Note: the PDK is modified. The flow below ran on IHP SG13G2 with a modified .lib file, in which the cells' delays, pin capacitances and power were randomly rescaled. The results are therefore not those of the original IHP SG13G2. The other PDK files (.lef, .gds, wire RC) are unchanged.

[src/rtl/pulse_pkg.sv]
// pulse_pkg: shared states, widths and default timeouts for the pulse id scheduler
package pulse_pkg;
  typedef enum logic [2:0] {
    IDLE        = 3'd0,
    WAIT_B      = 3'd1,
    WAIT_RESULT = 3'd2,
    REARM       = 3'd3,
    ABORT       = 3'd4
  } state_t;
  localparam int DATA_W = 17;
  localparam int TS_W = 24;
  localparam int TIMER_W = 18;
  localparam int PAIR_TIMEOUT_DEF = 100000;
  localparam int RESULT_TIMEOUT_DEF = 200000;
endpackage

[src/rtl/pulse_id_scheduler_if.sv]
// pulse_id_scheduler_if: decoder bank, identifier and result consumer signals
interface pulse_id_scheduler_if import pulse_pkg::*; #(
  parameter int NUM_SENSORS = 4,
  parameter int SEL_W = 2
);
  logic [NUM_SENSORS-1:0] dec_avail, dec_reset;
  logic [DATA_W*NUM_SENSORS-1:0] dec_data;
  logic [TS_W*NUM_SENSORS-1:0] dec_ts;
  logic id_avail0, id_avail1, id_consume0, id_consume1, id_ready, id_reset;
  logic [DATA_W-1:0] id_data0, id_data1, id_pulse0, id_pulse1, id_poly;
  logic [TS_W-1:0] id_ts0, id_ts1;
  logic res_valid, res_ack;
  logic [SEL_W-1:0] res_sensor0, res_sensor1;
  logic [DATA_W-1:0] res_pulse0, res_pulse1, res_poly;
  logic [7:0] drop_count;
  modport master (
    input dec_avail, dec_data, dec_ts, id_consume0, id_consume1, id_ready,
          id_pulse0, id_pulse1, id_poly, res_ack,
    output dec_reset, id_avail0, id_avail1, id_data0, id_data1, id_ts0, id_ts1,
           id_reset, res_valid, res_sensor0, res_sensor1, res_pulse0, res_pulse1,
           res_poly, drop_count
  );
  modport slave (
    output dec_avail, dec_data, dec_ts, id_consume0, id_consume1, id_ready,
           id_pulse0, id_pulse1, id_poly, res_ack,
    input dec_reset, id_avail0, id_avail1, id_data0, id_data1, id_ts0, id_ts1,
          id_reset, res_valid, res_sensor0, res_sensor1, res_pulse0, res_pulse1,
          res_poly, drop_count
  );
endinterface

[src/rtl/rr_arbiter.sv]
// rr_arbiter: first unmasked requester at or after ptr, with wrap
module rr_arbiter #(
  parameter int N = 4,
  parameter int SEL_W = 2
) (
  input  logic [N-1:0]     req,
  input  logic [SEL_W-1:0] ptr,
  input  logic [N-1:0]     excl,
  output logic [N-1:0]     gnt,
  output logic [SEL_W-1:0] idx,
  output logic             any
);
  logic [N-1:0] m;
  assign m = req & ~excl;
  assign any = |m;
  assign gnt = any ? N'(1) << idx : '0;
  // scan downward from the farthest offset so the nearest requester wins
  always_comb begin
    idx = '0;
    for (int k = N - 1; k >= 0; k--)
      idx = m[(int'(ptr) + k) % N] ? SEL_W'((int'(ptr) + k) % N) : idx;
  end
endmodule

[src/rtl/pulse_id_scheduler.sv]
// pulse_id_scheduler: pairs pending decoder words onto one shared pulse identifier
module pulse_id_scheduler import pulse_pkg::*; #(
  parameter int NUM_SENSORS = 4,
  parameter int SEL_W = 2,
  parameter int PAIR_TIMEOUT = PAIR_TIMEOUT_DEF,
  parameter int RESULT_TIMEOUT = RESULT_TIMEOUT_DEF
) (
  input logic clk_96MHz,
  input logic reset,
  pulse_id_scheduler_if.master bus
);
  localparam logic [TIMER_W-1:0] PAIR_LIM = TIMER_W'(PAIR_TIMEOUT);
  localparam logic [TIMER_W-1:0] RESULT_LIM = TIMER_W'(RESULT_TIMEOUT);
  state_t state, next_state;
  logic [SEL_W-1:0] sel0, sel1, rr_ptr, idx_a, idx_b;
  logic [NUM_SENSORS-1:0] req, gnt_a, gnt_b, mask0, mask1;
  logic [TIMER_W-1:0] timer;
  logic any_a, any_b, grant_a, grant_b, capture, flush;
  function automatic logic [SEL_W-1:0] after(input logic [SEL_W-1:0] i);
    return (int'(i) == NUM_SENSORS - 1) ? '0 : i + 1'b1;
  endfunction
  // a sensor whose clear is in flight still shows avail for one cycle; hide it
  assign req = bus.dec_avail & ~bus.dec_reset;
  assign flush = state == REARM || state == ABORT;
  assign bus.id_data0 = bus.dec_data[sel0*DATA_W +: DATA_W];
  assign bus.id_data1 = bus.dec_data[sel1*DATA_W +: DATA_W];
  assign bus.id_ts0 = bus.dec_ts[sel0*TS_W +: TS_W];
  assign bus.id_ts1 = bus.dec_ts[sel1*TS_W +: TS_W];
  rr_arbiter #(.N(NUM_SENSORS), .SEL_W(SEL_W)) arb_a (
    .req(req), .ptr(rr_ptr), .excl('0), .gnt(gnt_a), .idx(idx_a), .any(any_a)
  );
  rr_arbiter #(.N(NUM_SENSORS), .SEL_W(SEL_W)) arb_b (
    .req(req), .ptr(rr_ptr), .excl(mask0), .gnt(gnt_b), .idx(idx_b), .any(any_b)
  );
  // state register
  always_ff @(posedge clk_96MHz)
    state <= reset ? IDLE : next_state;
  // next state and the per-cycle grant/capture strobes
  always_comb begin
    next_state = state;
    grant_a = 1'b0;
    grant_b = 1'b0;
    capture = 1'b0;
    case (state)
      IDLE: begin
        grant_a = any_a;
        next_state = any_a ? WAIT_B : IDLE;
      end
      WAIT_B: begin
        grant_b = any_b;
        next_state = any_b ? WAIT_RESULT : (timer >= PAIR_LIM ? ABORT : WAIT_B);
      end
      WAIT_RESULT: begin
        capture = bus.id_ready && !bus.res_valid;
        next_state = capture ? REARM : (timer >= RESULT_LIM ? ABORT : WAIT_RESULT);
      end
      default: next_state = IDLE;
    endcase
  end
  // slot ownership, decoder clears, result capture and the drop counter
  always_ff @(posedge clk_96MHz) begin
    if (reset) begin
      sel0 <= '0;
      sel1 <= '0;
      mask0 <= '0;
      mask1 <= '0;
      rr_ptr <= '0;
      timer <= '0;
      bus.id_avail0 <= 1'b0;
      bus.id_avail1 <= 1'b0;
      bus.dec_reset <= '0;
      bus.id_reset <= state != IDLE;
      bus.res_valid <= 1'b0;
      bus.res_sensor0 <= '0;
      bus.res_sensor1 <= '0;
      bus.res_pulse0 <= '0;
      bus.res_pulse1 <= '0;
      bus.res_poly <= '0;
      bus.drop_count <= '0;
    end else begin
      timer <= (grant_a || grant_b) ? '0 : (&timer ? timer : timer + 1'b1);
      bus.id_reset <= flush;
      bus.dec_reset <= (bus.id_avail0 && (bus.id_consume0 || state == ABORT) ? mask0 : '0)
                     | (bus.id_avail1 && (bus.id_consume1 || state == ABORT) ? mask1 : '0);
      bus.id_avail0 <= grant_a || (bus.id_avail0 && !bus.id_consume0 && !flush);
      bus.id_avail1 <= grant_b || (bus.id_avail1 && !bus.id_consume1 && !flush);
      if (grant_a) begin
        sel0 <= idx_a;
        mask0 <= gnt_a;
        rr_ptr <= after(idx_a);
      end
      if (grant_b) begin
        sel1 <= idx_b;
        mask1 <= gnt_b;
        rr_ptr <= after(idx_b);
      end
      bus.res_valid <= capture || (bus.res_valid && !bus.res_ack);
      if (capture) begin
        bus.res_sensor0 <= sel0;
        bus.res_sensor1 <= sel1;
        bus.res_pulse0 <= bus.id_pulse0;
        bus.res_pulse1 <= bus.id_pulse1;
        bus.res_poly <= bus.id_poly;
      end
      if (state == ABORT && bus.drop_count != 8'hFF)
        bus.drop_count <= bus.drop_count + 1'b1;
    end
  end
endmodule

[src/flat_wrapper.sv]
// flat-port wrapper written by rule: the top's interface ports become plain ports
module pulse_id_scheduler_flat import pulse_pkg::*;
#(
  parameter int NUM_SENSORS = 4,
  parameter int SEL_W = 2,
  parameter int PAIR_TIMEOUT = PAIR_TIMEOUT_DEF,
  parameter int RESULT_TIMEOUT = RESULT_TIMEOUT_DEF
)
  (clk_96MHz, reset, bus_dec_avail, bus_dec_data, bus_dec_ts, bus_id_consume0, bus_id_consume1, bus_id_ready, bus_id_pulse0, bus_id_pulse1, bus_id_poly, bus_res_ack, bus_dec_reset, bus_id_avail0, bus_id_avail1, bus_id_data0, bus_id_data1, bus_id_ts0, bus_id_ts1, bus_id_reset, bus_res_valid, bus_res_sensor0, bus_res_sensor1, bus_res_pulse0, bus_res_pulse1, bus_res_poly, bus_drop_count);
  pulse_id_scheduler_if #(.NUM_SENSORS(NUM_SENSORS), .SEL_W(SEL_W)) bus_i ();
  input logic clk_96MHz;
  input logic reset;
  input wire logic [$bits(bus_i.dec_avail)-1:0] bus_dec_avail;
  input wire logic [$bits(bus_i.dec_data)-1:0] bus_dec_data;
  input wire logic [$bits(bus_i.dec_ts)-1:0] bus_dec_ts;
  input wire logic [$bits(bus_i.id_consume0)-1:0] bus_id_consume0;
  input wire logic [$bits(bus_i.id_consume1)-1:0] bus_id_consume1;
  input wire logic [$bits(bus_i.id_ready)-1:0] bus_id_ready;
  input wire logic [$bits(bus_i.id_pulse0)-1:0] bus_id_pulse0;
  input wire logic [$bits(bus_i.id_pulse1)-1:0] bus_id_pulse1;
  input wire logic [$bits(bus_i.id_poly)-1:0] bus_id_poly;
  input wire logic [$bits(bus_i.res_ack)-1:0] bus_res_ack;
  output wire logic [$bits(bus_i.dec_reset)-1:0] bus_dec_reset;
  output wire logic [$bits(bus_i.id_avail0)-1:0] bus_id_avail0;
  output wire logic [$bits(bus_i.id_avail1)-1:0] bus_id_avail1;
  output wire logic [$bits(bus_i.id_data0)-1:0] bus_id_data0;
  output wire logic [$bits(bus_i.id_data1)-1:0] bus_id_data1;
  output wire logic [$bits(bus_i.id_ts0)-1:0] bus_id_ts0;
  output wire logic [$bits(bus_i.id_ts1)-1:0] bus_id_ts1;
  output wire logic [$bits(bus_i.id_reset)-1:0] bus_id_reset;
  output wire logic [$bits(bus_i.res_valid)-1:0] bus_res_valid;
  output wire logic [$bits(bus_i.res_sensor0)-1:0] bus_res_sensor0;
  output wire logic [$bits(bus_i.res_sensor1)-1:0] bus_res_sensor1;
  output wire logic [$bits(bus_i.res_pulse0)-1:0] bus_res_pulse0;
  output wire logic [$bits(bus_i.res_pulse1)-1:0] bus_res_pulse1;
  output wire logic [$bits(bus_i.res_poly)-1:0] bus_res_poly;
  output wire logic [$bits(bus_i.drop_count)-1:0] bus_drop_count;
  assign bus_i.dec_avail = bus_dec_avail;
  assign bus_i.dec_data = bus_dec_data;
  assign bus_i.dec_ts = bus_dec_ts;
  assign bus_i.id_consume0 = bus_id_consume0;
  assign bus_i.id_consume1 = bus_id_consume1;
  assign bus_i.id_ready = bus_id_ready;
  assign bus_i.id_pulse0 = bus_id_pulse0;
  assign bus_i.id_pulse1 = bus_id_pulse1;
  assign bus_i.id_poly = bus_id_poly;
  assign bus_i.res_ack = bus_res_ack;
  assign bus_dec_reset = bus_i.dec_reset;
  assign bus_id_avail0 = bus_i.id_avail0;
  assign bus_id_avail1 = bus_i.id_avail1;
  assign bus_id_data0 = bus_i.id_data0;
  assign bus_id_data1 = bus_i.id_data1;
  assign bus_id_ts0 = bus_i.id_ts0;
  assign bus_id_ts1 = bus_i.id_ts1;
  assign bus_id_reset = bus_i.id_reset;
  assign bus_res_valid = bus_i.res_valid;
  assign bus_res_sensor0 = bus_i.res_sensor0;
  assign bus_res_sensor1 = bus_i.res_sensor1;
  assign bus_res_pulse0 = bus_i.res_pulse0;
  assign bus_res_pulse1 = bus_i.res_pulse1;
  assign bus_res_poly = bus_i.res_poly;
  assign bus_drop_count = bus_i.drop_count;
  pulse_id_scheduler #(.NUM_SENSORS(NUM_SENSORS), .SEL_W(SEL_W), .PAIR_TIMEOUT(PAIR_TIMEOUT), .RESULT_TIMEOUT(RESULT_TIMEOUT)) u_core (.clk_96MHz(clk_96MHz), .reset(reset), .bus(bus_i));
endmodule
[config.mk]
export PLATFORM = ihp-sg13g2
export DESIGN_NAME = pulse_id_scheduler_flat
export DESIGN_NICKNAME = d
export VERILOG_FILES = /design/src/rtl/pulse_pkg.sv /design/src/rtl/pulse_id_scheduler_if.sv /design/src/rtl/rr_arbiter.sv /design/src/rtl/pulse_id_scheduler.sv /design/src/flat_wrapper.sv
export SDC_FILE = /design/constraint.sdc
export NUM_CORES = 1
export LEC_CHECK = 0
export ABC_AREA = 1
export BUFFER_PORTS_ARGS = -buffer_cell sg13g2_buf_4
export CAP_MARGIN = 0
export CORE_ASPECT_RATIO = 1.1
export CORE_UTILIZATION = 30
export CTS_BUF_LIST = sg13g2_buf_2
export DETAILED_ROUTE_END_ITERATION = 6
export GPL_TIMING_DRIVEN = 0
export LIB_FILES = /design/modified/sg13g2_stdcell_typ_1p20V_25C.lib
export PLACE_DENSITY = 0.59
export SYNTH_ARGS = -nofsm -noshare
export SYNTH_HDL_FRONTEND = slang
export SYNTH_SLANG_ARGS = --single-unit
[constraint.sdc]
create_clock -name clk_96MHz -period 0.8 [get_ports clk_96MHz]
set_input_delay 0.16 -clock clk_96MHz [delete_from_list [all_inputs] [get_ports clk_96MHz]]
set_output_delay 0.16 -clock clk_96MHz [all_outputs]
set_load 0.02 [all_outputs]
[ihp-sg13g2_excerpts/config.mk]
# From ihp-sg13g2/config.mk (excerpt)
# A value set with ?= is a default, which the design's own settings replace.
export DONT_USE_CELLS += \
sg13g2_lgcp_1 \
sg13g2_sighold \
sg13g2_slgcp_1 \
sg13g2_dfrbp_2
export MIN_ROUTING_LAYER    ?= Metal2
export MAX_ROUTING_LAYER    ?= Metal5
[ihp-sg13g2_excerpts/tech.lef]
# From ihp-sg13g2/lef/sg13g2_tech.lef (excerpt)
LAYER Metal1
  TYPE ROUTING ;
  DIRECTION HORIZONTAL ;
  PITCH 0.42 ;
  WIDTH 0.16 ;
END Metal1
LAYER Metal2
  TYPE ROUTING ;
  DIRECTION VERTICAL ;
  PITCH 0.48 ;
  WIDTH 0.20 ;
END Metal2
LAYER Metal3
  TYPE ROUTING ;
  DIRECTION HORIZONTAL ;
  PITCH 0.42 ;
  WIDTH 0.20 ;
END Metal3
LAYER Metal4
  TYPE ROUTING ;
  DIRECTION VERTICAL ;
  PITCH 0.48 ;
  WIDTH 0.20 ;
END Metal4
LAYER Metal5
  TYPE ROUTING ;
  DIRECTION HORIZONTAL ;
  PITCH 0.42 ;
  WIDTH 0.20 ;
END Metal5
# From ihp-sg13g2/lef/sg13g2_stdcell.lef (excerpt)
SITE CoreSite
  CLASS CORE ;
  SIZE 0.48 BY 3.78 ;
END CoreSite
[ihp-sg13g2_excerpts/setRC.tcl]
# From ihp-sg13g2/setRC.tcl (excerpt)
# Resistance in kohm and capacitance in pF, per um of wire. Final timing uses extracted values instead.
set_layer_rc -layer Metal2 -resistance 2.53519E-03 -capacitance 1.69121E-04
set_layer_rc -layer Metal3 -resistance 1.54329E-03 -capacitance 1.82832E-04
set_layer_rc -layer Metal4 -resistance 6.31424E-04 -capacitance 1.66454E-04
set_layer_rc -layer Metal5 -resistance 6.84051E-04 -capacitance 8.57431E-05
set_wire_rc -signal -resistance 2.07259E-03 -capacitance 1.73072E-04
set_wire_rc -clock -resistance 2.48603E-03 -capacitance 1.44812E-04
[ihp-sg13g2_excerpts/modified/cells.lib]
/* modified .lib: these are not the original PDK's values */
/* Excerpt of the modified library that the flow read. Cells: for some kinds of gate, the type with
   the most total area after synthesis of the first run. It also covers part of the worst setup path
   after layout of the first run. Delay tables are given for some arcs of that path, cut to the rows
   and columns near its slews and loads. Where several tables fit an arc's edges, the slowest sets
   its delay; tables that set no delay on this path are left out. The other tables are samples, cut
   to their first index points. Other cells, attributes and tables are omitted. */
/* /design/modified/sg13g2_stdcell_typ_1p20V_25C.lib (modified) */
library (sg13g2_stdcell_typ_1p20V_25C) {
  delay_model : table_lookup;
  capacitive_load_unit (1,pf);
  leakage_power_unit : "1pW";
  time_unit : "1ns";
  voltage_unit : "1V";
  input_threshold_pct_fall : 50;
  input_threshold_pct_rise : 50;
  nom_voltage : 1.2;
  output_threshold_pct_fall : 50;
  output_threshold_pct_rise : 50;
  slew_lower_threshold_pct_fall : 20;
  slew_lower_threshold_pct_rise : 20;
  slew_upper_threshold_pct_fall : 80;
  slew_upper_threshold_pct_rise : 80;
  power_lut_template (POWER_7x7ds1) {
    variable_1 : input_transition_time;
    variable_2 : total_output_net_capacitance;
  }
  lu_table_template (TIMING_DELAY_7x7ds1) {
    variable_1 : input_net_transition;
    variable_2 : total_output_net_capacitance;
  }
  power_lut_template (passive_POWER_7x1ds1) {
    variable_1 : input_transition_time;
  }
  cell (sg13g2_a21oi_1) {
    area : 9.072;
    cell_leakage_power : 180.874;
    pin (Y) {
      direction : "output";
      function : "!((A1*A2)+B1)";
      max_capacitance : 0.3;
      internal_power () {
        related_pin : "B1";
        rise_power (POWER_7x7ds1) {
          index_1 ("0.0186, 0.0966, 0.174");
          index_2 ("0.001, 0.0234");
          values ( \
            "0.00191816, 0.00230087", \
            "0.00186732, 0.00208801", \
            "0.00199903, 0.00202253" \
          );
        }
      }
    }
    pin (A1) {
      direction : "input";
      capacitance : 0.00256183;
    }
    pin (A2) {
      direction : "input";
      capacitance : 0.00259207;
    }
    pin (B1) {
      direction : "input";
      capacitance : 0.00244655;
    }
  }
  cell (sg13g2_a21oi_2) {
    area : 14.5152;
    pin (Y) {
      direction : "output";
      function : "!((A1*A2)+B1)";
      max_capacitance : 0.6;
      timing () {
        related_pin : "A2";
        timing_sense : negative_unate;
        timing_type : combinational;
        cell_rise (TIMING_DELAY_7x7ds1) {
          index_1 ("0.0186, 0.0966");
          index_2 ("0.001, 0.0468");
          values ( \
            "0.0341669, 0.124434", \
            "0.0526276, 0.146634" \
          );
        }
      }
    }
    pin (A1) {
      direction : "input";
      capacitance : 0.00494108;
    }
    pin (A2) {
      direction : "input";
      capacitance : 0.00516824;
    }
    pin (B1) {
      direction : "input";
      capacitance : 0.00479409;
    }
  }
  cell (sg13g2_and2_1) {
    area : 9.072;
    cell_leakage_power : 151.371;
    pin (X) {
      direction : "output";
      function : "(A*B)";
      max_capacitance : 0.3;
      timing () {
        related_pin : "A";
        timing_sense : positive_unate;
        timing_type : combinational;
        cell_rise (TIMING_DELAY_7x7ds1) {
          index_1 ("0.0186, 0.0966, 0.174");
          index_2 ("0.001, 0.0234");
          values ( \
            "0.0457453, 0.0932066", \
            "0.0679562, 0.116089", \
            "0.0825316, 0.131235" \
          );
        }
      }
    }
    pin (A) {
      direction : "input";
      capacitance : 0.00193235;
    }
    pin (B) {
      direction : "input";
      capacitance : 0.00192745;
    }
  }
  cell (sg13g2_buf_1) {
    area : 7.2576;
    cell_leakage_power : 143.412;
    pin (X) {
      direction : "output";
      function : "A";
      max_capacitance : 0.3;
      timing () {
        related_pin : "A";
        timing_sense : positive_unate;
        timing_type : combinational;
        cell_rise (TIMING_DELAY_7x7ds1) {
          index_1 ("0.0186, 0.0966, 0.174");
          index_2 ("0.001, 0.0234, 0.039");
          values ( \
            "0.0357846, 0.0830268, 0.114402", \
            "0.0597415, 0.107444, 0.13887", \
            "0.0747274, 0.122961, 0.154327" \
          );
        }
      }
    }
    pin (A) {
      direction : "input";
      capacitance : 0.00169754;
    }
  }
  cell (sg13g2_dfrbpq_1) {
    area : 48.9888;
    cell_leakage_power : 658.566;
    pin (Q) {
      direction : "output";
      function : "IQ";
      max_capacitance : 0.3;
    }
    pin (CLK) {
      direction : "input";
      capacitance : 0.0025758;
      internal_power () {
        rise_power (passive_POWER_7x1ds1) {
          index_1 ("0.0186, 0.0966, 0.174");
          values ( \
            "0.00695948, 0.00671611, 0.00673275" \
          );
        }
      }
    }
    pin (D) {
      direction : "input";
      capacitance : 0.00132025;
    }
    pin (RESET_B) {
      direction : "input";
      capacitance : 0.00473059;
    }
    ff (IQ,IQN) {
      clear : "RESET_B'";
      clocked_on : "CLK";
      next_state : "D";
    }
  }
  cell (sg13g2_dfrbpq_2) {
    area : 50.8032;
    pin (Q) {
      direction : "output";
      function : "IQ";
      max_capacitance : 0.6;
      timing () {
        related_pin : "CLK";
        timing_sense : non_unate;
        timing_type : rising_edge;
        cell_rise (TIMING_DELAY_7x7ds1) {
          index_1 ("0.0186, 0.0966, 0.174");
          index_2 ("0.001, 0.0468");
          values ( \
            "0.117235, 0.167471", \
            "0.14352, 0.193749", \
            "0.1615, 0.211719" \
          );
        }
      }
    }
    pin (CLK) {
      direction : "input";
      capacitance : 0.00258453;
    }
    pin (D) {
      direction : "input";
      capacitance : 0.00132365;
    }
    pin (RESET_B) {
      direction : "input";
      capacitance : 0.00477157;
    }
    ff (IQ,IQN) {
      clear : "RESET_B'";
      clocked_on : "CLK";
      next_state : "D";
    }
  }
  cell (sg13g2_inv_1) {
    area : 5.4432;
    cell_leakage_power : 110.886;
    pin (Y) {
      direction : "output";
      function : "!(A)";
      max_capacitance : 0.3;
      timing () {
        related_pin : "A";
        timing_sense : negative_unate;
        timing_type : combinational;
        cell_rise (TIMING_DELAY_7x7ds1) {
          index_1 ("0.0186, 0.0966");
          index_2 ("0.001, 0.0234, 0.039");
          values ( \
            "0.0172743, 0.0713134, 0.107635", \
            "0.0334601, 0.106998, 0.144767" \
          );
        }
      }
    }
    pin (A) {
      direction : "input";
      capacitance : 0.00217926;
    }
  }
  cell (sg13g2_nand2_1) {
    area : 7.2576;
    cell_leakage_power : 121.868;
    pin (Y) {
      direction : "output";
      function : "!(A*B)";
      max_capacitance : 0.3;
      internal_power () {
        related_pin : "B";
        rise_power (POWER_7x7ds1) {
          index_1 ("0.0186, 0.0966");
          index_2 ("0.001, 0.0234, 0.039");
          values ( \
            "0.00159206, 0.00171248, 0.00169234", \
            "0.00146756, 0.00160138, 0.00160562" \
          );
        }
      }
    }
    pin (A) {
      direction : "input";
      capacitance : 0.00225103;
    }
    pin (B) {
      direction : "input";
      capacitance : 0.00232293;
    }
  }
  cell (sg13g2_nand2_2) {
    area : 10.8864;
    pin (Y) {
      direction : "output";
      function : "!(A*B)";
      max_capacitance : 0.6;
      timing () {
        related_pin : "B";
        timing_sense : negative_unate;
        timing_type : combinational;
        cell_fall (TIMING_DELAY_7x7ds1) {
          index_1 ("0.0186, 0.0966");
          index_2 ("0.001, 0.0468");
          values ( \
            "0.0281734, 0.111875", \
            "0.0481786, 0.142929" \
          );
        }
      }
    }
    pin (A) {
      direction : "input";
      capacitance : 0.00436146;
    }
    pin (B) {
      direction : "input";
      capacitance : 0.00445624;
    }
  }
  cell (sg13g2_nor2_1) {
    area : 7.2576;
    cell_leakage_power : 85.4112;
    pin (Y) {
      direction : "output";
      function : "!(A+B)";
      max_capacitance : 0.3;
    }
    pin (A) {
      direction : "input";
      capacitance : 0.00246295;
    }
    pin (B) {
      direction : "input";
      capacitance : 0.00236444;
    }
  }
  cell (sg13g2_nor3_2) {
    area : 16.3296;
    pin (Y) {
      direction : "output";
      function : "!(A+B+C)";
      max_capacitance : 0.6;
      timing () {
        related_pin : "B";
        timing_sense : negative_unate;
        timing_type : combinational;
        cell_rise (TIMING_DELAY_7x7ds1) {
          index_1 ("0.0186, 0.0966");
          index_2 ("0.001, 0.0468, 0.078");
          values ( \
            "0.0621096, 0.258619, 0.390379", \
            "0.0856739, 0.286548, 0.418829" \
          );
        }
      }
    }
    pin (A) {
      direction : "input";
      capacitance : 0.00466535;
    }
    pin (B) {
      direction : "input";
      capacitance : 0.00465896;
    }
    pin (C) {
      direction : "input";
      capacitance : 0.0045132;
    }
  }
  cell (sg13g2_o21ai_1) {
    area : 9.072;
    cell_leakage_power : 184.894;
    pin (Y) {
      direction : "output";
      function : "!((A1+A2)*B1)";
      max_capacitance : 0.3;
      timing () {
        related_pin : "A1";
        timing_sense : negative_unate;
        timing_type : combinational;
        cell_rise (TIMING_DELAY_7x7ds1) {
          index_1 ("0.0186, 0.0966");
          index_2 ("0.001, 0.0234");
          values ( \
            "0.05481, 0.183374", \
            "0.0781856, 0.209946" \
          );
        }
      }
    }
    pin (A1) {
      direction : "input";
      capacitance : 0.00354013;
    }
    pin (A2) {
      direction : "input";
      capacitance : 0.00350763;
    }
    pin (B1) {
      direction : "input";
      capacitance : 0.00337011;
    }
  }
  cell (sg13g2_tiehi) {
    area : 7.2576;
    cell_leakage_power : 55.7435;
    pin (L_HI) {
      direction : "output";
      function : "1";
    }
  }
  cell (sg13g2_xor2_1) {
    area : 14.5152;
    cell_leakage_power : 267.985;
    pin (X) {
      direction : "output";
      function : "(A^B)";
      max_capacitance : 0.3;
      timing () {
        related_pin : "B";
        timing_sense : positive_unate;
        timing_type : combinational;
        when : "!A";
        cell_fall (TIMING_DELAY_7x7ds1) {
          index_1 ("0.0186, 0.0966, 0.174");
          index_2 ("0.001, 0.0234, 0.039");
          values ( \
            "0.0744873, 0.130526, 0.162902", \
            "0.103204, 0.160571, 0.193224", \
            "0.122758, 0.181569, 0.214613" \
          );
        }
      }
    }
    pin (A) {
      direction : "input";
      capacitance : 0.00505584;
    }
    pin (B) {
      direction : "input";
      capacitance : 0.00451934;
    }
  }
}
# results with the modified .lib
* Word level (Yosys, flattened, before mapping) *
Cells that the tools add are included.
Widths: inputs -> output; s select.

cells by class
  add/subtract/negate cells = 7
  reduce and logical (&&, ||, !) cells = 31
  multipliers = 4
  shift-type cells = 6
  multiplexer cells = 48
  eq/ne operators = 7
  $lt $le $gt $ge = 6
  bitwise operators = 8

operators by type and width
  cell                   number
  $shiftx 96x8->24       2
  $shiftx 68x8->17       2
  $mux 2                 12
  $mux 1                 19
  $add 18x1->18 const B  1
  $ge 18x17->1 const B   1
  $ge 18x18->1 const B   1
  $reduce_and 18->1      1
  $bmux 1 s2             8
  $mux 4                 4
  $mul 2x5->7 const B    2
  $lt 3x4->1 const B     3
  $mux 3                 4
  $logic_and 1x1->1      9
  $pmux 3 s3             1
  $add 8x1->8 const B    1
  $and 4x4->4            2
  $mul 2x2->4 const B    2
  $ne 8x8->1 const B     1
  $not 4->4              2
  $reduce_or 2->1        4
  $reduce_or 4->1        2
  $shl 1x2->4 const A    2
  $logic_or 1x1->1       7
  13 further kinds       24

storage, ports and cells
  register bits = 106
  output and inout port bits = 153

* Longest topological paths before layout *
Gate-level depths: netlist of the first run.

  word-level depth = 14
  depth in mapped cells = 15

* By module *
From an unflattened synthesis of the first run, not the netlist that was laid out.

unflattened totals
  cells, all modules = 1119
  area, all modules = 13717.2 sq um

by module, submodules not included
  module              cells an instance  area an instance (sq um)  instances
  pulse_id_scheduler  995                12654.0                   1
  rr_arbiter          62                 531.6                     2

* Worst setup path after synthesis of the first run *
OpenSTA, ideal clock, no wires.

  path kind = register to register
  start = register, netlist name u_core.bus.dec_reset[1]
  end = register u_core.timer[3]
  slack = -93 ps
  required time = 718 ps
  arrival = 811 ps
  stages on the path, launching flop included = 15
  cell sequence = dfrbpq_1 > inv_2 > nand2_2 > inv_1 > nand2b_1 > nand4_1 > nand2_1 > buf_8 > inv_4 > nor2_2 > inv_2 > nor2_2 > buf_4 > nand2b_1 > a21oi_1

on the way
  longest elaborated chain between the ends = 7

ends and longest elaborated chain
  item                                line                      source
  $not 4->4 *                         pulse_id_scheduler.sv:23  assign req = bus.dec_avail & ~bus.dec_reset;
  $and 4x4->4 *                       pulse_id_scheduler.sv:23
  $and 4x4->4                         rr_arbiter.sv:14          assign m = req & ~excl;
  $reduce_or 4->1                     rr_arbiter.sv:15          assign any = |m;
  $mux 1                              pulse_id_scheduler.sv:44  case (state)
  $logic_or 1x1->1 *                  pulse_id_scheduler.sv:81  timer <= (grant_a || grant_b) ? '0 : (&timer ? timer : timer + 1'b1);
  $reduce_or 2->1 (no source line) *  n/a
  to (signal assigned)                pulse_id_scheduler.sv:81
  to (decl)                           pulse_id_scheduler.sv:17  logic [TIMER_W-1:0] timer;

Mark *: on every way between the ends. The rest lies on a longest branch, timed or not.
A chain may end at the register's enable or synchronous reset.

* Final worst setup path of the first run *
  start = register u_core.timer[1]
  end = register u_core.timer[14]

on the way
  longest elaborated chain between the ends = 1

ends and longest elaborated chain
  item                                                       line
  $add 18x1->18 / $reduce_and 18->1 (equally long branches)  pulse_id_scheduler.sv:81

Several ways; a longest one is shown, not always the timed one.

* The excerpt's cells in the synthesized netlist of the first run *
cells by type
  cell type         number  area of all instances (sq um)
  dfrbpq_1          106     5192.8
  a21oi_1           269     2440.4
  nand2_1           243     1763.6
  o21ai_1           67      607.8
  buf_1             82      595.1
  inv_1             107     582.4
  nor2_1            32      232.2
  nand2_2           10      108.9
  and2_1            8       72.6
  a21oi_2           4       58.1
  nor3_2            3       49.0
  xor2_1            2       29.0
  tiehi             1       7.3
  other types (16)  160     1680.4
  total             1094    13419.6

* Slew, load and delay along the final worst setup path of the first run *
Extracted parasitics: loads include the wires, and delays are computed at the effective capacitance, not at the whole load.

start of the path
  path kind = register to register
  clock arrival at the launching flip-flop = 0.2215 ns

arc by arc
  cell type  pins    edges       input wire delay (ns)  input transition (ns)  output load (pF)  arc delay (ns)  arrival at the output (ns)
  dfrbpq_2   CLK->Q  rise->rise  0.0000                 0.0506                 0.0160            0.1444          0.3659
  nand2_2    B->Y    rise->fall  0.0002                 0.0318                 0.0143            0.0562          0.4224
  nor3_2     B->Y    fall->rise  0.0003                 0.0450                 0.0053            0.0887          0.5113
  buf_1      A->X    rise->rise  0.0000                 0.0680                 0.0054            0.0602          0.5716
  buf_1      A->X    rise->rise  0.0001                 0.0236                 0.0087            0.0534          0.6251
  buf_1      A->X    rise->rise  0.0002                 0.0316                 0.0049            0.0479          0.6732
  buf_1      A->X    rise->rise  0.0001                 0.0213                 0.0026            0.0399          0.7131
  buf_1      A->X    rise->rise  0.0000                 0.0149                 0.0042            0.0414          0.7546
  buf_1      A->X    rise->rise  0.0000                 0.0192                 0.0065            0.0475          0.8021
  buf_1      A->X    rise->rise  0.0001                 0.0254                 0.0061            0.0487          0.8509
  buf_1      A->X    rise->rise  0.0001                 0.0246                 0.0068            0.0497          0.9007
  buf_1      A->X    rise->rise  0.0001                 0.0263                 0.0069            0.0506          0.9515
  nand3_1    A->Y    rise->fall  0.0001                 0.0268                 0.0080            0.0754          1.0270
  xor2_1     B->X    fall->fall  0.0001                 0.0750                 0.0084            0.1140          1.1411
  a21oi_2    A2->Y   fall->rise  0.0001                 0.0680                 0.0037            0.0513          1.1925

end of the path
  arrival = 1.1925 ns
  required time = 0.9434 ns
  slack = -0.2490 ns

# results with the modified .lib
==> impl_metrics.env, run 1 <==
export IMPL_drc=0
export IMPL_syn_inst=1094
export IMPL_grt_max_degree=17
export IMPL_die_h_um=257
export IMPL_min_path_type="input pin to register"
export IMPL_p_total_mw=26.1
export IMPL_synth_avg_cell_area_um2=12.3
export IMPL_overflow=0
export IMPL_yosysTopAreaCell="dfrbpq_1"
export IMPL_drive_gt1_share_pct=48.9
export IMPL_cts_num_sinks=106
export IMPL_hold_path_end="u_core.bus.res_pulse0[0]"
export IMPL_min_path_cells=3
export IMPL_worstSetupPathType="register to register"
export IMPL_r2r_slack_ps=-250
export IMPL_synth_distinct_cells=29
export IMPL_cts_buffer_depth=2
export IMPL_area_delta_synth_final_pct=95.3
export IMPL_clk_pin_slew_worst_paths_ps=70
export IMPL_wl_mm=59.3
export IMPL_ys_warnings_count=1
export IMPL_antenna_found_initial=0
export IMPL_crit_chain="nand2_2 > nor3_2 > buf_1 > buf_1 > buf_1 > buf_1 > buf_1 > buf_1 > buf_1 > buf_1 > buf_1 > nand3_1 > xor2_1 > a21oi_2"
export IMPL_maxSlewViolCount=0
export IMPL_regArea_um2=5230
export IMPL_wl_metal3_mm=26.0
export IMPL_worstSetupStartpointType="register"
export IMPL_fillCellCount=2327
export IMPL_tightest_slew_ps=176
export IMPL_dp_hpwl_mm=44.6
export IMPL_n_antenna_cell=0
export IMPL_globalRouteTotalUtil_pct=11.7
export IMPL_p_leak_nw=1530
export IMPL_wire_per_inst_um=32.4
export IMPL_drt_iter0_drc=844
export IMPL_slew_headroom_pct=93.0
export IMPL_timing_final_ws_setup_ps=-249
export IMPL_setup_viol_count_final=121
export IMPL_nNetsFinal=2048
export IMPL_regToRegStartpoint="u_core.timer[1]"
export IMPL_fin_cells=1834
export IMPL_wl_metal4_mm=4.54
export IMPL_cts_made_buffers=17
export IMPL_dieArea_um2=60800
export IMPL_violations="fanout limit, setup timing"
export IMPL_yosysTopAreaCellShare_pct=38.7
export IMPL_cpMostUsedCell="buf_1"
export IMPL_synth_area_leaders="dfrbpq_1 (39%), a21oi_1 (18%), nand2_1 (13%)"
export IMPL_synthTopCellsByCount="a21oi_1 (269), nand2_1 (243), inv_1 (107)"
export IMPL_min_from="bus_id_pulse0[0]"
export IMPL_yosys_register_bits=106
export IMPL_dp_cells=1652
export IMPL_grt_pass1_vias=10400
export IMPL_worstRegToRegCells=14
export IMPL_final_core_util_pct=59.4
export IMPL_fin_skew_ps=15.4
export IMPL_seq_area_frac_synth_pct=38.7
export IMPL_vias=10700
export IMPL_place_gp_congestion=0.581
export IMPL_dr_pass1_iters=4
export IMPL_status="complete, but fails checks"
export IMPL_portBuffers=376
export IMPL_hold_buffers=0
export IMPL_nWellTaps=0
export IMPL_clk_latency_ps=240
export IMPL_wl_metal2_mm=28.8
export IMPL_crit_path_top_delay_cell="dfrbpq_2"
export IMPL_reg2reg_to="u_core.timer[14]"
export IMPL_start_util_pct=30.4
export IMPL_peakVddDrop_v=0.0261
export IMPL_grt_pass1_wl_mm=80.2
export IMPL_holdWs_ps=62.2
export IMPL_critPathRequiredTime_ps=940
export IMPL_via_per_inst=5.84
export IMPL_drv_cap=0
export IMPL_multi_input_area_um2=8140
export IMPL_powerDensity_nw_per_um2=997
export IMPL_drtAntennaViolNets=0
export IMPL_syn_cell_area_um2=13400
export IMPL_synth_most_common_cell="a21oi_1"
export IMPL_cts_tree="built"
export IMPL_slowest_delay_ps=140
export IMPL_cts_htree_levels=4
export IMPL_core_um2=44100
export IMPL_die_w_um=237
export IMPL_final_period_utilization_pct=131
export IMPL_fmax_mhz=953
export IMPL_io_pins=378
export IMPL_cts_root_buffer="buf_2"
export IMPL_top_layer="Metal5"
export IMPL_hold_viol=0
export IMPL_finalCriticalPeriod_ps=1050
export IMPL_synth_ff_type="dfrbpq_1"
export IMPL_drv_fanout=1
export IMPL_worstPathArrival_ps=1190
export IMPL_rsz0062_at_grt="yes"
export IMPL_fp_row_count=58
export IMPL_path_max_fanout=3
export IMPL_critPathCaptureType="register"
## logic make-up (layout without fill, tap and decap cells)
family,Yosys count,in the layout,share of synthesized area [%]
simple gates,353,353,20.7
xor+xnor,2,2,0.216
flops,106,106,38.7
buf+inv,200,835,9.64
other cells,1,106,0.0541
compound gates,432,432,30.7
## registers in the layout (all words and copies together), names as in the netlist, 2 cells and up
| name | count |
|---|---|
| u_core.timer | 18 |
| u_core.mask1 | 4 |
| u_core.bus.res_pulse1 | 17 |
| u_core.bus.res_pulse0 | 17 |
| u_core.bus.dec_reset | 4 |
| u_core.sel1 | 2 |
| u_core.bus.res_poly | 17 |
| u_core.bus.res_sensor1 | 2 |
| u_core.rr_ptr | 2 |
| u_core.state | 3 |
| u_core.mask0 | 4 |
| u_core.bus.drop_count | 8 |
| u_core.sel0 | 2 |
| u_core.bus.res_sensor0 | 2 |
## how the worst max path moves through the flow
stage / start / endpoint / slack [ps] / cells past startpoint
3_3_place_gp: bus_dec_avail[1] / u_core.timer[15] / -420 / 14
5_1_grt: u_core.timer[1] / u_core.timer[14] / -320 / 14
2_1_floorplan: u_core.bus.dec_reset[1] / u_core.timer[15] / -70 / 14
3_5_place_dp: bus_dec_avail[1] / u_core.timer[10] / -690 / 16
4_1_cts: u_core.sel0[0] / bus_id_data0[16] / -170 / 7
6_report: u_core.timer[1] / u_core.timer[14] / -250 / 14
## layer usage
layer   GRT usage [%]  vias to the layer above
Metal1              -                     5161
Metal2           28.2                     4970
Metal3           18.6                      571
Metal4          0.842                        7
Metal5              0                        -
## where the power goes
group,switching [mW],internal (mW)
logic,9.45,9.66
clock network,1.12,0.512
registers,0.298,5.08
total,10.9,15.3
## what timing repair did
item / CTS / global route
pin swaps: 124 / 89
resized for setup: 512 / 191
setup buffers: 115 / 65
endpoints found under the setup margin: 179 / 176
## metrics by stage
step	cell area, um^2	worst slack, ps	TNS, ps
2_1_floorplan	14300	-72.8	-914
3_3_place_gp	19700	-424	-20400
3_5_place_dp	20300	-694	-40680
4_1_cts	24500	-166	-14860
5_1_grt	26200	-321	-25810
6_report	26200	-249	-15880
## worst max-delay path: cells and delay by family (launching register included)
family                 cells  cell delay, ps
XOR/XNOR                   1             110
AND/OR/NAND/NOR            3             230
AO/OA/AOI/OAI              1              50
buffers and inverters      9             440
flip-flops                 1             140
## placed cells by master, fill, tap and decap left out, drive strengths merged
cell    instances
nand3          18
tiehi         106
nand2         253
a221oi          2
dfrbpq        106
a22oi          89
and3            2
a21oi         273
nand2b         10
xor2            2
nor2           39
a21o            1
inv           120
buf           715
o21ai          67
nand3b          1
nor3           10
nand4           9
nor2b           3
and2            8
## cell type report
cell class	instances	share of cell area [%]
Timing Repair Buffer	615	35.7
Clock inverter	6	0.125
Tie cell	106	2.94
Sequential cell	106	20.0
Multi-Input combinational cell	787	31.0
Clock buffer	24	0.831
Buffer	76	6.68
Inverter	114	2.78
Note: power is estimated with default switching activity, not from simulation.
==> run 2, diff against run 1 <==
Settings changed: ABC_AREA 1 to not set, CORE_UTILIZATION 30 to 35, PLACE_DENSITY 0.59 to 0.67.
# results with the modified .lib
==> run 2 against run 1 <==
The run still ends with fanout limit, setup timing unresolved. Power down 48%. Final cell count down 29%. Combinational power down 62%. Non-clock buffer count down 114. Largest cell class unchanged. First-iteration DRC count down 59%. Wire length down 24%. Sequential share of layout area up 3.2 points. Global-route usage down 0.44 points. Clock-buffer cell count down 7. Setup slack better by 94 ps. Clock skew down 8.9 ps.
==> impl_metrics.env, run 2 <==
export IMPL_rsz0062_at_grt="yes"
export IMPL_min_from="bus_id_poly[2]"
export IMPL_worstSetupStartpointType="register"
export IMPL_via_per_inst=5.56
export IMPL_die_w_um=216
export IMPL_drtAntennaViolNets=0
export IMPL_powerDensity_nw_per_um2=608
export IMPL_synth_mux_area_share_pct=24.7
export IMPL_dr_pass1_iters=4
export IMPL_dieArea_um2=50700
export IMPL_top_register="u_core.timer"
export IMPL_grt_max_degree=17
export IMPL_regToRegStartpoint="u_core.mask0[2]"
export IMPL_drv_fanout=1
export IMPL_final_common_cell="buf_4"
export IMPL_synth_ff_type="dfrbpq_1"
export IMPL_vias=7278
export IMPL_place_gp_congestion=0.707
export IMPL_regArea_um2=5220
export IMPL_overflow=0
export IMPL_setup_viol_count_final=112
export IMPL_synth_most_common_cell="nand2_1"
export IMPL_antenna_found_initial=0
export IMPL_cp_endpoint="u_core.timer[0]"
export IMPL_io_pins=378
export IMPL_reg2reg_to="u_core.timer[0]"
export IMPL_yosysTopAreaCellShare_pct=41.1
export IMPL_drive_gt1_share_pct=49.8
export IMPL_cts_buffer_depth=2
export IMPL_finalSetupTns_ps=-11860
export IMPL_peakVddDrop_v=0.0128
export IMPL_synth_area_leaders="dfrbpq_1 (41%), mux4_1 (25%), nand2_1 (8.3%)"
export IMPL_syn_cell_area_um2=12600
export IMPL_status="complete, but fails checks"
export IMPL_worstSetupPathType="register to register"
export IMPL_nWellTaps=0
export IMPL_crit_start="u_core.mask0[2]"
export IMPL_wl_mm=45.0
export IMPL_drc=0
export IMPL_hold_viol=0
export IMPL_syn_inst=678
export IMPL_maxSlewViolCount=0
export IMPL_worstRegToRegCells=10
export IMPL_fin_skew_ps=6.42
export IMPL_synth_comb_area_leader="multiplexers"
export IMPL_die_h_um=234
export IMPL_wire_per_inst_um=34.3
export IMPL_min_path_type="input pin to register"
export IMPL_synth_simple_area_share_pct=18.3
export IMPL_clk_latency_ps=220
export IMPL_slew_headroom_pct=92.9
export IMPL_cts_tree="built"
export IMPL_synthTopCellsByCount="nand2_1 (145), dfrbpq_1 (106), a21oi_1 (84)"
export IMPL_fmax_mhz=1050
export IMPL_cts_htree_levels=4
export IMPL_n_antenna_cell=0
export IMPL_drv_cap=0
export IMPL_p_leak_nw=1130
export IMPL_clk_pin_slew_worst_paths_ps=60
export IMPL_synth_xor_area_share_pct=2.07
export IMPL_seq_area_frac_synth_pct=41.1
export IMPL_critPathCaptureType="register"
export IMPL_ys_warnings_count=1
export IMPL_portBuffers=376
export IMPL_drt_iter0_drc=348
export IMPL_synth_avg_cell_area_um2=18.6
export IMPL_cts_root_buffer="buf_2"
export IMPL_area_delta_synth_final_pct=78.1
export IMPL_path_max_fanout=8
export IMPL_timing_final_ws_setup_ps=-155
export IMPL_cts_num_sinks=106
export IMPL_fp_row_count=52
export IMPL_core_um2=35500
export IMPL_final_period_utilization_pct=119
export IMPL_largest_register_ffs=18
export IMPL_yosys_register_bits=106
export IMPL_pre_cts_slack_ps=-501
export IMPL_tightest_slew_ps=178
export IMPL_grt_pass1_wl_mm=62.5
export IMPL_start_util_pct=35.6
export IMPL_layout_common_cells="buf_4 (373), tiehi (106), nand2_1 (98)"
export IMPL_final_core_util_pct=63.5
export IMPL_grt_pass1_vias=7467
export IMPL_synth_compound_area_share_pct=8.44
export IMPL_dp_hpwl_mm=37.3
export IMPL_globalRouteTotalUtil_pct=11.2
export IMPL_nNetsFinal=1531
export IMPL_fillCellCount=1697
export IMPL_worstPathArrival_ps=1090
export IMPL_synth_distinct_cells=35
export IMPL_critPathRequiredTime_ps=940
export IMPL_violations="fanout limit, setup timing"
export IMPL_finalCriticalPeriod_ps=955
export IMPL_multi_input_area_um2=7310
export IMPL_holdWs_ps=49.9
export IMPL_r2r_slack_ps=-160
export IMPL_yosysTopAreaCell="dfrbpq_1"
export IMPL_cts_made_buffers=17
==> run 2: changes by cell type after synthesis, moves of 48 or more <==
cell     previous run  this run
mux4_1              0        82
nand2_1           243       145
o21ai_1            67        19
a21oi_1           269        84
inv_1             107         8
a22oi_1            89         7
==> run 2: timing repair <==
action                                  CTS  global route
pin swaps                                24            91
hold endpoints to repair                  0             7
endpoints found under the setup margin  179           177
setup buffers                            54            43
hold buffers                              0             7
resized for setup                       205           163
==> run 2: layout make-up <==
type,instances,share of cell area (%)
clock inverter,6,0.145
timing repair buffer,517,35.8
sequential,106,23.2
buffer,60,4.10
inverter,8,0.201
multi-input combinational,490,32.5
clock buffer,17,0.685
tie,106,3.42
==> run 2: layer usage <==
layer	wire length (um)	up-vias	track usage [%]
Metal1	-	3760	-
Metal2	22200	3399	25.6
Metal3	22100	119	19.8
Metal4	635	0	0.00877
Metal5	0	-	0
==> run 2: critical path, stage by stage, from the launching register on <==
cell and delay, ps:
dfrbpq_1 180, nand2b_1 90, nand4_1 130, buf_2 90
nand2b_1 40, nand3b_1 90, buf_4 70, buf_16 50
buf_16 50, buf_16 50, nor2b_1 40
==> run 2: where the power goes <==
group	switching (mW)	internal (mW)
combinational	3.14	4.16
clock	1.07	0.372
sequential	0.170	4.79
==> run 2: worst min path at each step <==
stage                                endpoint  slack, ps  cells past startpoint
CTS                 u_core.bus.res_pulse1[11]         20                      3
global placement     u_core.bus.res_pulse1[5]        190                      2
finish                 u_core.bus.res_poly[2]         50                      3
detailed placement  u_core.bus.res_pulse0[10]        200                      2
global route        u_core.bus.res_pulse1[15]          4                      3
floorplan                     u_core.mask1[0]        190                      2
==> run 2: per-stage QoR <==
step,cell area [um^2],instances,total power [mW]
6_report,22500,1310,13.7
3_3_place_gp,18900,1159,10.2
3_5_place_dp,19200,1201,10.4
4_1_cts,21000,1267,12.9
2_1_floorplan,13400,783,7.71
5_1_grt,22500,1310,14.3
==> run 2: logic make-up after synthesis <==
kind of cell | Yosys count
AND/OR/NAND/NOR | 276
AO/OA/AOI/OAI | 114
flip-flops | 106
multiplexers | 82
buffers and inverters | 81
XOR/XNOR | 18
other | 1
==> run 3, diff against run 2 <==
Settings changed: CORE_MARGIN set to 17.
# results with the modified .lib
==> run 3 against run 2 <==
The run still ends with fanout limit, setup timing unresolved. Via count grew 2.3%. Cell area is 0.81% higher. Global-route usage down 0.060 points.
==> impl_metrics.env, run 3 (same netlist as run 2, synthesis figures left out) <==
export IMPL_status="complete, but fails checks"
export IMPL_violations="fanout limit, setup timing"
export IMPL_crit_start="u_core.sel0[0]"
export IMPL_die_w_um=215
export IMPL_start_util_pct=35.6
export IMPL_fmax_mhz=1050
export IMPL_critPathRequiredTime_ps=640
export IMPL_cts_htree_levels=4
export IMPL_fin_skew_ps=12.1
export IMPL_min_from="bus_id_pulse1[15]"
export IMPL_via_per_inst=5.49
export IMPL_wl_mm=45.8
export IMPL_path_max_fanout=6
export IMPL_cts_buffer_depth=2
export IMPL_vias=7442
export IMPL_p_leak_nw=1110
export IMPL_critPathCaptureType="output pin"
export IMPL_cts_made_buffers=17
export IMPL_portBuffers=376
export IMPL_clk_latency_ps=230
export IMPL_peakVddDrop_v=0.0138
export IMPL_p_switching_mw=4.35
export IMPL_dr_pass1_iters=4
export IMPL_nWellTaps=0
export IMPL_fillCellCount=1714
export IMPL_overflow=0
export IMPL_drt_iter0_drc=368
export IMPL_comb_power_share_pct=52.8
export IMPL_maxSlewViolCount=0
export IMPL_p_clk_share_pct=10.7
export IMPL_worstSetupPathType="register to output pin"
export IMPL_grt_max_degree=17
export IMPL_crit_path_top_delay_cell="dfrbpq_2"
export IMPL_fp_row_count=52
export IMPL_worstSetupStartpointType="register"
export IMPL_dieArea_um2=50200
export IMPL_globalRouteTotalUtil_pct=11.2
export IMPL_nNetsFinal=1577
export IMPL_drv_cap=0
export IMPL_hold_viol=0
export IMPL_rsz0062_at_grt="yes"
export IMPL_slew_headroom_pct=91.9
export IMPL_final_common_cell="buf_4"
export IMPL_largest_register_ffs=18
export IMPL_clk_pin_slew_worst_paths_ps=60
export IMPL_regToRegStartpoint="u_core.timer[10]"
export IMPL_finalCriticalPeriod_ps=956
export IMPL_grt_pass1_wl_mm=62.3
export IMPL_grt_pass1_vias=7609
export IMPL_antenna_found_initial=0
export IMPL_cpMostUsedCell="buf_8"
export IMPL_finalSetupTns_ps=-11360
export IMPL_setup_viol_count_final=108
export IMPL_cts_num_sinks=106
export IMPL_tightest_slew_ps=203
export IMPL_layout_common_cells="buf_4 (367), buf_1 (136), tiehi (106)"
export IMPL_wire_per_inst_um=33.8
export IMPL_seqPwrFrac_pct=36.5
export IMPL_place_gp_congestion=0.574
export IMPL_intPower_mw=9.24
export IMPL_drtAntennaViolNets=0
export IMPL_io_pins=378
export IMPL_powerDensity_nw_per_um2=599
export IMPL_cts_tree="built"
export IMPL_drc=0
export IMPL_worstPathArrival_ps=800
export IMPL_slowest_delay_ps=180
export IMPL_swShare_pct=32.0
export IMPL_min_path_type="input pin to register"
export IMPL_final_period_utilization_pct=119
export IMPL_n_antenna_cell=0
export IMPL_drv_fanout=1
export IMPL_timing_final_ws_setup_ps=-156
export IMPL_top_register="u_core.timer"
export IMPL_cts_root_buffer="buf_2"
export IMPL_core_um2=35500
export IMPL_drive_gt1_share_pct=47.7
export IMPL_area_delta_synth_final_pct=79.5
export IMPL_holdWs_ps=40.3
export IMPL_die_h_um=233
export IMPL_crit_chain="buf_8 > buf_1 > buf_8 > mux4_1 > buf_4"
export IMPL_dp_hpwl_mm=36.8
## run 3: cell types whose count changed in the layout (fill, tap and decap cells not counted), moves of 4 or more
cell / delta
buf_1: +55
a21oi_1: +7
a21oi_2: -7
buf_4: -6
dfrbpq_1: -6
dfrbpq_2: +6
buf_16: -4
buf_8: +4
## run 3: final cells by class
type | count | area, um^2 | area share (%)
Buffer | 52 | 833 | 3.67
Clock buffer | 17 | 154 | 0.680
Clock inverter | 6 | 32.7 | 0.144
Inverter | 8 | 49.0 | 0.216
Multi-Input combinational cell | 490 | 7290 | 32.1
Sequential cell | 106 | 5230 | 23.1
Tie cell | 106 | 769 | 3.39
Timing Repair Buffer | 571 | 8330 | 36.7
## run 3: path summary, 6_finish.rpt
| kind | to | slack (ps) | cells after the start |
|---|---|---|---|
| worst max-delay path | bus_id_data0[11] | -160 | 5 |
| worst min-delay path | u_core.bus.res_pulse1[15] | 40 | 3 |
| worst max register to register | u_core.timer[7] | -130 | 9 |
| worst min register to register | u_core.bus.res_poly[10] | 200 | 2 |
## run 3: critical path: cells and delay by family (launching register included)
family | cells | cell delay [ps]
flops | 1 | 180
mux | 1 | 160
buf+inv | 4 | 230
## run 3: repair_timing
item / in CTS / in global routing
gates cloned: 0 / 0
pin swaps: 40 / 88
setup buffers: 103 / 60
hold buffers: 0 / 6
gates resized for setup: 210 / 163
hold endpoints to repair: 0 / 6
setup endpoints to repair: 175 / 178
## run 3: routing by layer
metal | GRT usage, % | vias up | wire [um]
Metal5 | 0 | - | 8
Metal4 | 0.224 | 2 | 1540
Metal3 | 19.1 | 173 | 22000
Metal2 | 25.9 | 3412 | 22200
Metal1 | - | 3855 | -
## run 3: through the flow
step           cell area [um^2]  cells  util [%]  power, mW  setup WS [ps]
3_3_place_gp              18900   1159      53.3       10.2           -262
5_1_grt                   22700   1356      64.0       14.2           -218
3_5_place_dp              19200   1201      54.1       10.3           -493
4_1_cts                   21400   1311      60.3       13.0           -161
2_1_floorplan             13400    783         -       7.71          -8.65
6_report                  22700   1356      64.0       13.6           -156
## run 3: power by group through the flow
stage               Sequential [mW]  Clock [mW]  Combinational, mW
floorplan                      5.02           0               2.68
global placement               4.95           0               5.22
detailed placement             4.96           0               5.35
CTS                            4.95        1.51               6.50
global route                   4.98        1.69               7.54
finish                         4.96        1.46               7.17
